--- src/rtl/lifo.sv ---
// lifo: single-clock last-in/first-out stack with a registered pop port and a full flag.
// Define LIFO_EMPTY_EN to add an `empty` output decoded from the occupancy counter.
module lifo #(
   parameter int WIDTH = 10,
   parameter int DEPTH = 4
) (
   input  logic             clk,
   input  logic             reset,
   input  logic             write,
   input  logic [WIDTH-1:0] datain,
   input  logic             read,
   output logic [WIDTH-1:0] dataout,
   output logic             val,
   output logic             full
`ifdef LIFO_EMPTY_EN
   ,
   output logic             empty
`endif
);

   localparam int CW = $clog2(DEPTH + 1);
   localparam int AW = (DEPTH > 1) ? $clog2(DEPTH) : 1;

   logic [WIDTH-1:0] mem [DEPTH];
   logic [CW-1:0]    cnt;
   logic [CW-1:0]    cnt_m1;
   logic [AW-1:0]    wr_addr;
   logic [AW-1:0]    rd_addr;
   logic             push_ok;
   logic             pop_ok;
   logic             bypass;

   // Flow control: there is no ready. A push offered while full is silently
   // dropped; dataout is meaningful only in the cycle where val is high.
   assign cnt_m1  = cnt - CW'(1);
   assign wr_addr = cnt[AW-1:0];
   assign rd_addr = cnt_m1[AW-1:0];
   assign bypass  = write && read;
   assign push_ok = write && !read && !full;
   assign pop_ok  = read && !write && (cnt != '0);

   assign full = (cnt == CW'(DEPTH));
`ifdef LIFO_EMPTY_EN
   assign empty = (cnt == '0);
`endif

   always_ff @(posedge clk) begin
      if (!reset) begin
         cnt     <= '0;
         dataout <= '0;
         val     <= 1'b0;
      end else begin
         val <= 1'b0;
         if (bypass) begin
            dataout <= datain;
            val     <= 1'b1;
         end else if (push_ok) begin
            cnt <= cnt + CW'(1);
         end else if (pop_ok) begin
            dataout <= mem[rd_addr];
            cnt     <= cnt_m1;
            val     <= 1'b1;
         end
      end
   end

   // Storage is written only on an accepted push, so an idle datain never lands in the array.
   always_ff @(posedge clk) begin
      if (reset && push_ok) begin
         mem[wr_addr] <= datain;
      end
   end

endmodule

--- config.mk ---
export PLATFORM = asap7
export DESIGN_NAME = lifo
export DESIGN_NICKNAME = d
export VERILOG_FILES = /design/src/rtl/lifo.sv
export SDC_FILE = /design/constraint.sdc
export NUM_CORES = 1
export LEC_CHECK = 0
export BUFFER_PORTS_ARGS = -buffer_cell BUFx2_ASAP7_75t_R
export CAP_MARGIN = 20
export CELL_PAD_IN_SITES_DETAIL_PLACEMENT = 2
export CELL_PAD_IN_SITES_GLOBAL_PLACEMENT = 2
export CORE_ASPECT_RATIO = 0.75
export CORE_MARGIN = 1
export CORE_UTILIZATION = 42
export CORNER = BC
export DETAILED_ROUTE_END_ITERATION = 16
export PLACE_DENSITY = 0.95
export SYNTH_ARGS = -nofsm -noshare
export SYNTH_HDL_FRONTEND = slang
export SYNTH_SLANG_ARGS = --single-unit
--- constraint.sdc ---
# times in ps, capacitances in fF
create_clock -name clk -period 290 [get_ports clk]
set_clock_uncertainty 20 [all_clocks]
set_input_delay 29 -clock clk [delete_from_list [all_inputs] [get_ports clk]]
set_output_delay 29 -clock clk [all_outputs]
set_load 2 [all_outputs]
-- Word-level counts from Yosys, hierarchy flattened
Memory sizes are Yosys's and may differ from the RTL's.
Index checks and enable logic that the tools add are counted.
- memory bits (writable): 40
- memories kept: 1
- output and inout port bits: 12
- register bits: 14
- muxes and demuxes: 10
- $add $sub $neg: 2
- reductions and logical operators: 14
- bitwise logic cells: 1
- equal/unequal tests: 2
- memories (memory ; depth ; width ; read ports ; clocked after Yosys merged registers in ; wr ports ; line ; text):
    mem ; 4 ; 10 ; 1 ; 0 ; 1 ; 24 ; logic [WIDTH-1:0] mem [DEPTH];
- operator list (cell ; number):
    10-bit 2-to-1 mux ; 3
    1-bit logical AND ; 6
    3-bit 2-to-1 mux ; 2
    1-bit 2-to-1 mux ; 5
    2-bit AND reduction ; 2
    2-bit nonzero test ; 2
    3-bit by 1-bit adder with 3-bit output (second input constant) ; 1
    3-bit == test (second input constant) ; 1
    1-bit logical NOT ; 3
    3-bit nonzero test ; 1
    3-bit by 1-bit subtractor with 3-bit output (second input constant) ; 1
    2-bit by 1-bit != test with 1-bit output (second input constant) ; 1
    1-bit inverter ; 1

-- Logic depth before layout (Yosys ltp)
Gate-level depths: netlist (run 1).
- depth in word-level cells: 6
- gate-level depth with buffers: 6
- depth with buffers taken out: 4

-- Worst setup path after synthesis (run 1)
No wires, ideal clock.
- path type: flip-flop to flip-flop
- start point: reg cnt[1]
- end point: mem mem[1][0]
- path slack: 107.8 ps
- period minus slack after synthesis: 182.2 ps
- library setup time: 15.0 ps
- stages on the path, launching flop included: 7
- arrival time: 147.2 ps
- data required time: 255.0 ps
- cells stage by stage: DFFHQNx1 > BUFx6f > INVx2 > OR5x1 > BUFx6f > NAND2x1 > OA21x2
- word-level cells in the longest chain between the ends: 6
- ends and longest elaborated chain (element ; line ; text):
    start: declaration ; 25 ; logic [CW-1:0] cnt;
    start signal: assignment ; 58 ; cnt <= cnt + CW'(1);
    start signal: assignment ; 61 ; cnt <= cnt_m1;
    3-bit == test ; 42 ; assign full = (cnt == CW'(DEPTH));
    1-bit logical NOT ; 39 ; assign push_ok = write && !read && !full;
    1-bit logical AND ; 39 ;
    1-bit logical AND ; 69 ; if (reset && push_ok) begin
    1-bit 2-to-1 mux ; 69 ;
    1-bit 2-to-1 mux (implied by the code) ; 70 ; mem[wr_addr] <= datain;
    end: declaration ; 24 ;
Parallel ways exist; a longest one is shown, timed or not.

-- Worst setup path after layout (run 1)
- start point: reg cnt[2]
- end point: mem mem[0][8]
- word-level cells in the longest chain between the ends: 6
- ends and longest elaborated chain (element ; line):
    3-bit == test ; 42
    1-bit logical NOT ; 39
    1-bit logical AND ; 39
    1-bit logical AND ; 69
    1-bit 2-to-1 mux ; 69
    1-bit 2-to-1 mux (implied by the code) ; 70
No other way between the ends.

==> out/results.ini, run 1 <==
[status]
run_status = finished clean

[synthesis]
synth_most_common_cell = NAND2x1
yosysSeqAreaShare_pct = 40.94
netlist.area_leader.share_pct = 40.94
yosysUniqueCellTypes = 23
ys_ff_latch = 54
synth_common_cells = NAND2x1, DFFHQNx1, OA21x2
async_reset_ff_share_pct = 0
avgSynthCellArea_um2 = 0.1282
syn_inst = 300
synthTopCellsByArea = DFFHQNx1, NAND2x1, OA21x2, OA211x2, INVx1
yosysWarnings = 1
syn_area_um2 = 38.46
synth_nets = 314
yosys.area.top_type = DFFHQNx1
synth-main-ff-cell = DFFHQNx1

[clocking]
cts.htree.levels = 2
cts_sinks = 54
postCtsSetupBuffers = 0
clk_latency_ps = 45
root_buffer = BUFx4
post_cts_resized = 0
clk_pin_slew_ps = 23
cts_tree = built
numCtsBuffers = 5
holdBufCountCts = 22
ctsLongestPathBuffers = 2

[critical_path]
cp_data_arrival_time_ps = 238
cp_slowest_cell = DFFHQNx1
worst-path-buf-inv = 1
critPathLaunch = cnt[2]
critPathTopFamily = simple AND/OR/NAND/NOR gates
slowest_delay_ps = 58
cp.depth = 5
r2r-start = cnt[2]
crit_required_ps = 308
endpoint = mem[0][8]
reg2reg_to = mem[0][8]
crit_path_cell_trace = NAND3x1 -> OR4x1 -> BUFx6f -> NAND2x1 -> OA21x2
worst-path-max-fanout = 12
cp-end-kind = flop
start_kind = flop
ff2ff_path_depth = 5
worst-setup-path-type = reg -> reg
regToRegSetupSlack_ps = 70

[power]
ir_drop_mv = 5.241
p_leak_uw = 0.02734
power_density_nw_per_um2 = 16840

[grt]
grt_max_degree = 30
grt_usage_pct = 8.223
gr-total-overflow = 0
grt_pass1_wl_mm = 1.389
grt_pass1_vias = 2698

[route]
vias_per_cell = 6.850
first_pass_iters = 3
vias = 2747
ant_nets = 0
wire_per_inst_um = 2.185
drt_iter0_drc = 60
route.detailed.drc = 0
wirelength_um = 876

[die]
rows = 30
io_pins = 26
fp.dieH_um = 10.29
start_util_pct = 43.10
coreArea_um2 = 89.23
die_x_um = 13.05
die_area_um2 = 134.2

[placement]
dp_hpwl_um = 570.5
port-buffer-count = 25
placed_area_um2 = 40.52
globalplace.congestion = 0.5581

[finish]
num-nets-final = 354
drive_gt1_share_pct = 41.94
area_growth_pct = 11.71
diodes = 0
final_area_um2 = 42.97

[timing]
rsz0062_at_grt = false
min_period_ps = 220.4
finalCritPeriodShare_pct = 76.01
max_freq_mhz = 4537
setup_violations = 0
slew_headroom_pct = 76.75
finalSetupTns_ps = 0
final_max_slew_viol_count = 0
worstMarginPinSlew_ps = 74.40
hold_viol = 0

[worst_hold_path]
hp-class = in -> reg
min-delay-start = reset

[flow_run]
cap_viol_max_count = 0

-- worst min-delay path by stage --
stage | to | slack, ps | cells after the start
final | cnt[2] | 1 | 3
after global routing | cnt[2] | 0.9 | 3
after CTS | cnt[2] | 1 | 3
after detailed placement | mem[2][2] | 25 | 2
after global placement | mem[2][2] | 25 | 2
after floorplan | cnt[2] | 9 | 1
-- layout make-up --
cell class	instances	area, um^2
Multi-Input combinational cell	187	18.74
Inverter	37	1.648
Fill cell	602	46.26
Clock buffer	7	0.7436
Clock inverter	1	0.1021
Timing Repair Buffer	55	4.243
Tap cell	60	1.750
Sequential cell	54	15.75
-- state kept, by name, indices dropped and copies added (netlist names) --
name,count
val,1
dataout,10
cnt,3
mem,40
-- logic make-up (layout without fill, tap and decap cells) --
group                     Yosys count  count (layout)  synth area share (%)
and+or+nand+nor                    89              89                 20.81
AOI/OAI and AO/OA                  96              96                 27.07
buffers and inverters              59             100                 10.35
DFF                                54              54                 40.94
xor gates and xnor gates            2               2                0.8340
-- tightest hold or removal path: stages --
cell    delay [ps]
BUFx2           10
BUFx2           24
AND4x1          16
-- metal layers --
layer | routed length, um | vias up | global-route usage [%]
M7 | 0 | - | 0
M6 | 0 | 0 | 0
M5 | 20 | 0 | 2.425
M4 | 78 | 18 | 1.661
M3 | 394 | 111 | 14.94
M2 | 382 | 1535 | 21.30
M1 | - | 1083 | -
-- cell usage in the layout, fill, tap and decap left out --
cell type	count
NAND2x1	62
DFFHQNx1	54
OA21x2	51
BUFx2	47
INVx1	35
OA211x2	23
NOR2x1	12
AO21x1	11
AO221x1	10
BUFx3	6
OR3x1	5
BUFx4	5
OR5x1	3
INVx2	2
AND4x1	2
OR4x1	2
BUFx4f	2
BUFx6f	2
AND3x1	1
NAND3x1	1
AND2x2	1
AO21x2	1
XNOR2x2	1
XOR2x2	1
INVx5	1
-- report_power, final --
| part | total [uW] | switching (uW) | internal (uW) | leakage [uW] |
|---|---|---|---|---|
| Sequential | 391 | 37.0 | 354 | 0.00771 |
| Combinational | 178 | 74.5 | 104 | 0.0190 |
| Clock | 155 | 93.7 | 61.3 | 0.000636 |
| Total | 724 | 205 | 519 | 0.0273 |
-- stage by stage --
stage / hold WS [ps] / total power, uW / std cells / utilization (%) / worst slack, ps
3_5_place_dp: 25.25 / 569.5 / 371 / 45.41 / 64.80
4_1_cts: 0.9658 / 724.0 / 401 / 48.15 / 72.44
5_1_grt: 0.8714 / 743.9 / 401 / 48.15 / 62.18
2_1_floorplan: 8.546 / 545.0 / 300 / - / 107.8
6_report: 1.158 / 723.8 / 401 / 48.15 / 69.57
3_3_place_gp: 24.94 / 564.1 / 371 / 45.41 / 69.62
Note: power is estimated with default switching activity, not from simulation.
==> run 2: changes to the inputs <==
Settings changed: CORE_UTILIZATION 42 to 35, PLACE_DENSITY 0.95 to 0.88.
Clock period 290 ps to 180 ps, I/O delays scaled along.
==> out/results.ini, run 2 (synthesis gave the netlist of run 1 again) <==
[status]
run_status = finished, violations left  ; was finished clean
violations = setup timing

[route]
route.detailed.drc = 0  ; unchanged
drt_iter0_drc = 59  ; was 60
vias_per_cell = 6.457  ; was 6.850
ant_nets = 0  ; unchanged
first_pass_iters = 2  ; was 3
wirelength_um = 913  ; was 876 um
wire_per_inst_um = 2.066  ; was 2.185 um
vias = 2854  ; was 2747

[timing]
setup_slack_ps = -6.742  ; was 69.57 ps
hold_viol = 0  ; unchanged
final_max_slew_viol_count = 0  ; unchanged
worstMarginPinSlew_ps = 54.01  ; was 74.40 ps
min_period_ps = 186.7  ; was 220.4 ps
rsz0062_at_grt = true  ; was false
setup_violations = 36  ; was 0
finalCritPeriodShare_pct = 103.7  ; was 76.01%
max_freq_mhz = 5355  ; was 4537 MHz
slew_headroom_pct = 83.12  ; was 76.75%

[critical_path]
worst-path-max-fanout = 9  ; was 12
cp_slowest_cell = DFFHQNx2  ; was DFFHQNx1
crit_path_cell_trace = BUFx3 -> OR5x1 -> BUFx6f -> NAND2x1 -> OA21x2  ; was NAND3x1 -> OR4x1 -> BUFx6f -> NAND2x1 -> OA21x2
critPathLaunch = cnt[0]  ; was cnt[2]
slowest_delay_ps = 54  ; was 58 ps
cp_data_arrival_time_ps = 204  ; was 238 ps
critPathTopFamily = flip-flops  ; was simple AND/OR/NAND/NOR gates
r2r-start = cnt[0]  ; was cnt[2]
crit_required_ps = 197  ; was 308 ps
cp-end-kind = flop  ; unchanged
worst-path-buf-inv = 2  ; was 1
start_kind = flop  ; unchanged
worst-setup-path-type = reg -> reg  ; unchanged

[clocking]
numCtsBuffers = 5  ; unchanged
ctsLongestPathBuffers = 2  ; unchanged
clk_latency_ps = 46  ; was 45 ps
cts.htree.levels = 2  ; unchanged
cts_sinks = 54  ; unchanged
clk_pin_slew_ps = 25  ; was 23 ps
root_buffer = BUFx4  ; unchanged
cts_tree = built  ; unchanged

[die]
fp.dieH_um = 11.08  ; was 10.29 um
io_pins = 26  ; unchanged
rows = 33  ; was 30
coreArea_um2 = 107.3  ; was 89.23 um^2
die_area_um2 = 156.2  ; was 134.2 um^2
die_x_um = 14.10  ; was 13.05 um
start_util_pct = 35.85  ; was 43.10%

[placement]
port-buffer-count = 25  ; unchanged
globalplace.congestion = 0.5392  ; was 0.5581
dp_hpwl_um = 580.9  ; was 570.5 um

[power]
p_leak_uw = 0.03172  ; was 0.02734 uW
fin_total_pwr_uw = 1205  ; was 723.8 uW
power_density_nw_per_um2 = 25870  ; was 16840 nW/um^2
ir_drop_mv = 6.195  ; was 5.241 mV

[finish]
regMostFlops = mem  ; unchanged
seqCellArea_um2 = 15.76  ; was 15.75 um^2
largestRegisters = mem (40), dataout (10), cnt (3)  ; unchanged
num-nets-final = 389  ; was 354
layout_commonest_cell = BUFx2  ; was NAND2x1
drive_gt1_share_pct = 47.87  ; was 41.94%
area_growth_pct = 21.15  ; was 11.71%
largest_reg_flops = 40  ; unchanged
num-fill-cells = 692  ; was 602
multiInputGateArea_um2 = 18.79  ; was 18.74 um^2
utilization_pct = 43.43  ; was 48.15%
final_cell_mix = BUFx2, NAND2x1, DFFHQNx1, OA21x2, INVx1  ; was NAND2x1, DFFHQNx1, OA21x2, BUFx2, INVx1
diodes = 0  ; unchanged

[grt]
grt_pass1_vias = 2954  ; was 2698
gr-total-overflow = 0  ; unchanged
grt_max_degree = 21  ; was 30
grt_usage_pct = 7.268  ; was 8.223%
grt_pass1_wl_mm = 1.427  ; was 1.389 mm

[flow_run]
cap_viol_max_count = 0  ; unchanged

[worst_hold_path]
hp-class = in -> reg  ; unchanged
min-delay-start = write  ; was reset

[run 2: worst paths after layout]
kind | to | slack (ps) | cells after the start
setup / recovery | mem[3][6] | -7 | 5
hold / removal | cnt[2] | 6 | 6
setup reg to reg | mem[3][6] | -7 | 5
hold reg to reg | mem[2][9] | 26 | 2
[run 2: worst min-delay path, stage by stage]
cell     delay [ps]
BUFx2            10
BUFx2            14
INVx2             9
OR3x1            13
NAND2x1           6
AND4x1           13
[run 2: report_power, final]
group	internal [uW]	total, uW	switching, uW
Combinational	182	302	120
Clock	125	275	150
Sequential	570	629	58.5
[run 2: layer usage]
metal  routed length [um]  vias up  share of wire (%)  global-route usage [%]
M1                      -     1153                  -                       -
M2                    390     1590                 43                   15.90
M3                    463       90                 51                   15.63
M4                     42       21                4.6                   1.931
M5                     15        0                1.6                   1.590
M6                      0        0                  0                       0
M7                      0        -                  0                       0
[run 2: per-stage QoR]
stage	instances	hold WS, ps	area (um^2)	TNS (ps)	worst slack, ps
finish	442	5.793	46.60	-115.3	-6.742
global route	442	6.754	46.60	-266.0	-9.456
CTS	440	5.324	46.39	-35.60	-4.151
detailed placement	391	20.66	42.33	-129.1	-4.434
global placement	391	20.63	42.33	-25.60	-1.844
floorplan	300	-2.454	38.46	0	0.4573
[run 2: layout make-up]
class | instances | area share [%]
sequential | 54 | 33.82
inverter | 37 | 3.536
timing repair buffer | 90 | 16.18
tap | 66 | 4.130
clock buffer | 8 | 2.003
multi-input combinational | 187 | 40.33
[run 2: timing repair]
action | in CTS | in global routing
pin swaps | 1 | 1
hold buffers | 36 | 0
gates resized for setup | 4 | 1
cloned | 1 | 2
endpoints found under the setup margin | 32 | 50
setup buffers | 4 | 0
endpoints found under the hold margin | 53 | 0
==> run 3: changes to the inputs <==
Settings changed: GPL_TIMING_DRIVEN from default to 0.
==> out/results.ini, run 3 (synthesis gave the netlist of run 1 again) <==
[status]
run_status = finished, violations left  ; unchanged
violations = setup timing  ; unchanged

[clocking]
ctsLongestPathBuffers = 2  ; unchanged
clk_pin_slew_ps = 22  ; was 25 ps
numCtsBuffers = 5  ; unchanged
cts_tree = built  ; unchanged
cts_sinks = 54  ; unchanged
cts.htree.levels = 2  ; unchanged
root_buffer = BUFx4  ; unchanged
clk_latency_ps = 44  ; was 46 ps

[finish]
layout_commonest_cell = BUFx2  ; unchanged
largestRegisters = mem (40), dataout (10), cnt (3)  ; unchanged
num-nets-final = 390  ; was 389
diodes = 0  ; unchanged
area_growth_pct = 24.72  ; was 21.15%
drive_gt1_share_pct = 51.72  ; was 47.87%
num-fill-cells = 710  ; was 692
final_cell_mix = BUFx2, DFFHQNx1, OA21x2, NAND2x1, INVx1  ; was BUFx2, NAND2x1, DFFHQNx1, OA21x2, INVx1
multiInputGateArea_um2 = 19.61  ; was 18.79 um^2
largest_reg_flops = 40  ; unchanged
regMostFlops = mem  ; unchanged
seqCellArea_um2 = 15.75  ; was 15.76 um^2

[critical_path]
worst-setup-path-type = reg -> reg  ; unchanged
cp_data_arrival_time_ps = 213  ; was 204 ps
reg2reg_to = mem[1][7]  ; was mem[3][6]
regToRegSetupSlack_ps = -16  ; was -7 ps
worst-path-max-fanout = 7  ; was 9
cp-end-kind = flop  ; unchanged
crit_required_ps = 197  ; about the same
ff2ff_path_depth = 7  ; was 5
crit_top_cell = BUFx6f
endpoint = mem[1][7]  ; was mem[3][6]
slowest_delay_ps = 45  ; was 54 ps
critPathTopFamily = buffers and inverters  ; was flip-flops
r2r-start = cnt[1]  ; was cnt[0]
cp.depth = 7  ; was 5
worst-path-buf-inv = 4  ; was 2
cp_slowest_cell = DFFHQNx1  ; was DFFHQNx2
start_kind = flop  ; unchanged
critPathLaunch = cnt[1]  ; was cnt[0]
crit_path_cell_trace = BUFx6f -> BUFx12f -> INVx5 -> OR5x1 -> BUFx6f -> NAND2x1 -> OA21x2  ; was BUFx3 -> OR5x1 -> BUFx6f -> NAND2x1 -> OA21x2

[die]
die_x_um = 14.10  ; unchanged
rows = 33  ; unchanged
coreArea_um2 = 107.3  ; unchanged
io_pins = 26  ; unchanged
die_area_um2 = 156.2  ; unchanged
start_util_pct = 35.85  ; unchanged
fp.dieH_um = 11.08  ; unchanged

[worst_hold_path]
hp-class = in -> reg  ; unchanged
min_path_cells = 4  ; was 6

[grt]
grt_max_degree = 16  ; was 21
grt_pass1_wl_mm = 1.508  ; was 1.427 mm
grt_usage_pct = 7.883  ; was 7.268%
grt_pass1_vias = 2900  ; was 2954
gr-total-overflow = 0  ; unchanged

[power]
p_clk_share_pct = 22.3  ; was 22.8%
power_density_nw_per_um2 = 25580  ; was 25870 nW/um^2
p_int_uw = 889.3  ; was 877.2 uW
seqPwrFrac_pct = 51.8  ; was 52.2%
ir_drop_mv = 5.002  ; was 6.195 mV
p_leak_uw = 0.03406  ; was 0.03172 uW
p_sw_uw = 337.7  ; was 328.2 uW
sw_frac_of_total_pct = 27.52  ; was 27.23%
combPwrFrac_pct = 26.0  ; was 25.0%
fin_total_pwr_uw = 1227  ; was 1205 uW

[placement]
globalplace.congestion = 0.5389  ; was 0.5392
place_ws_ps = -11.87  ; was -4.434 ps
dp_hpwl_um = 607.1  ; was 580.9 um
port-buffer-count = 24  ; was 25

[timing]
setup_slack_ps = -16.09  ; was -6.742 ps
final_max_slew_viol_count = 0  ; unchanged
min_period_ps = 196.1  ; was 186.7 ps
max_freq_mhz = 5100  ; was 5355 MHz
hold_viol = 0  ; unchanged
finalCritPeriodShare_pct = 108.9  ; was 103.7%
slew_headroom_pct = 82.02  ; was 83.12%
rsz0062_at_grt = true  ; unchanged
setup_violations = 51  ; was 36
worstMarginPinSlew_ps = 57.52  ; was 54.01 ps

[route]
vias = 2944  ; was 2854
wirelength_um = 985  ; was 913 um
drt_iter0_drc = 81  ; was 59
first_pass_iters = 4  ; was 2
ant_nets = 0  ; unchanged
route.detailed.drc = 0  ; unchanged
wire_per_inst_um = 2.223  ; was 2.066 um
vias_per_cell = 6.646  ; was 6.457

[flow_run]
cap_viol_max_count = 0  ; unchanged

-- run 3: cell count changes in the layout (fill, tap and decap cells not counted), sizes merged --
cell,previous run,this run
BUF,98,99
-- run 3: worst min-delay path by stage --
stage | slack (ps) | start | end
finish | 1 | write | val
global route | 1 | write | val
CTS | 0.3 | write | val
detailed placement | 19 | reset | cnt[2]
global placement | 19 | reset | cnt[2]
floorplan | -2 | reset | cnt[2]
-- run 3: final cells by class --
class / count / area share [%]
buffer: 22 / 5.502
multi-input combinational: 187 / 40.88
inverter: 37 / 3.556
clock buffer: 8 / 1.945
tap: 66 / 4.012
sequential: 54 / 32.83
timing repair buffer: 69 / 11.28
-- run 3: timing repair --
item / CTS / global route
hold buffers: 35 / 0
gates cloned: 4 / 0
hold endpoints to repair: 54 / 0
endpoints found under the setup margin: 41 / 51
pin swaps: 4 / 0
setup buffers: 6 / 0
resized for setup: 24 / 10
-- run 3: power groups by stage --
stage               Sequential, uW  Clock (uW)  Combinational (uW)
finish                         635         273                 319
global route                   640         289                 333
CTS                            630         274                 313
detailed placement             645           0                 281
global placement               643           0                 276
floorplan                      639           0                 239
-- run 3: tightest hold or removal path: stages --
cell and delay (ps):
BUFx2 11, BUFx6f 14, BUFx2 14, OA211x2 21
-- run 3: per-layer routing --
metal | routed length (um) | up-vias | share of wire, % | global-route usage, %
M5 | 16 | 0 | 1.6 | 1.617
M7 | 0 | - | 0 | 0
M1 | - | 1155 | - | -
M3 | 490 | 122 | 50 | 16.62
M4 | 65 | 20 | 6.6 | 1.982
M2 | 412 | 1647 | 42 | 17.81
M6 | 0 | 0 | 0 | 0
-- run 3: metrics by stage --
stage / TNS (ps) / area (um^2) / instances / utilization (%) / hold slack, ps
6_report: -432.8 / 47.97 / 443 / 44.71 / 1.412
5_1_grt: -601.9 / 47.97 / 443 / 44.71 / 1.013
4_1_cts: -257.4 / 47.43 / 443 / 44.20 / 0.2896
3_5_place_dp: -288.8 / 42.14 / 390 / 39.27 / 18.52
3_3_place_gp: -213.9 / 42.14 / 390 / 39.27 / 18.73
2_1_floorplan: 0 / 38.46 / 300 / - / -2.454
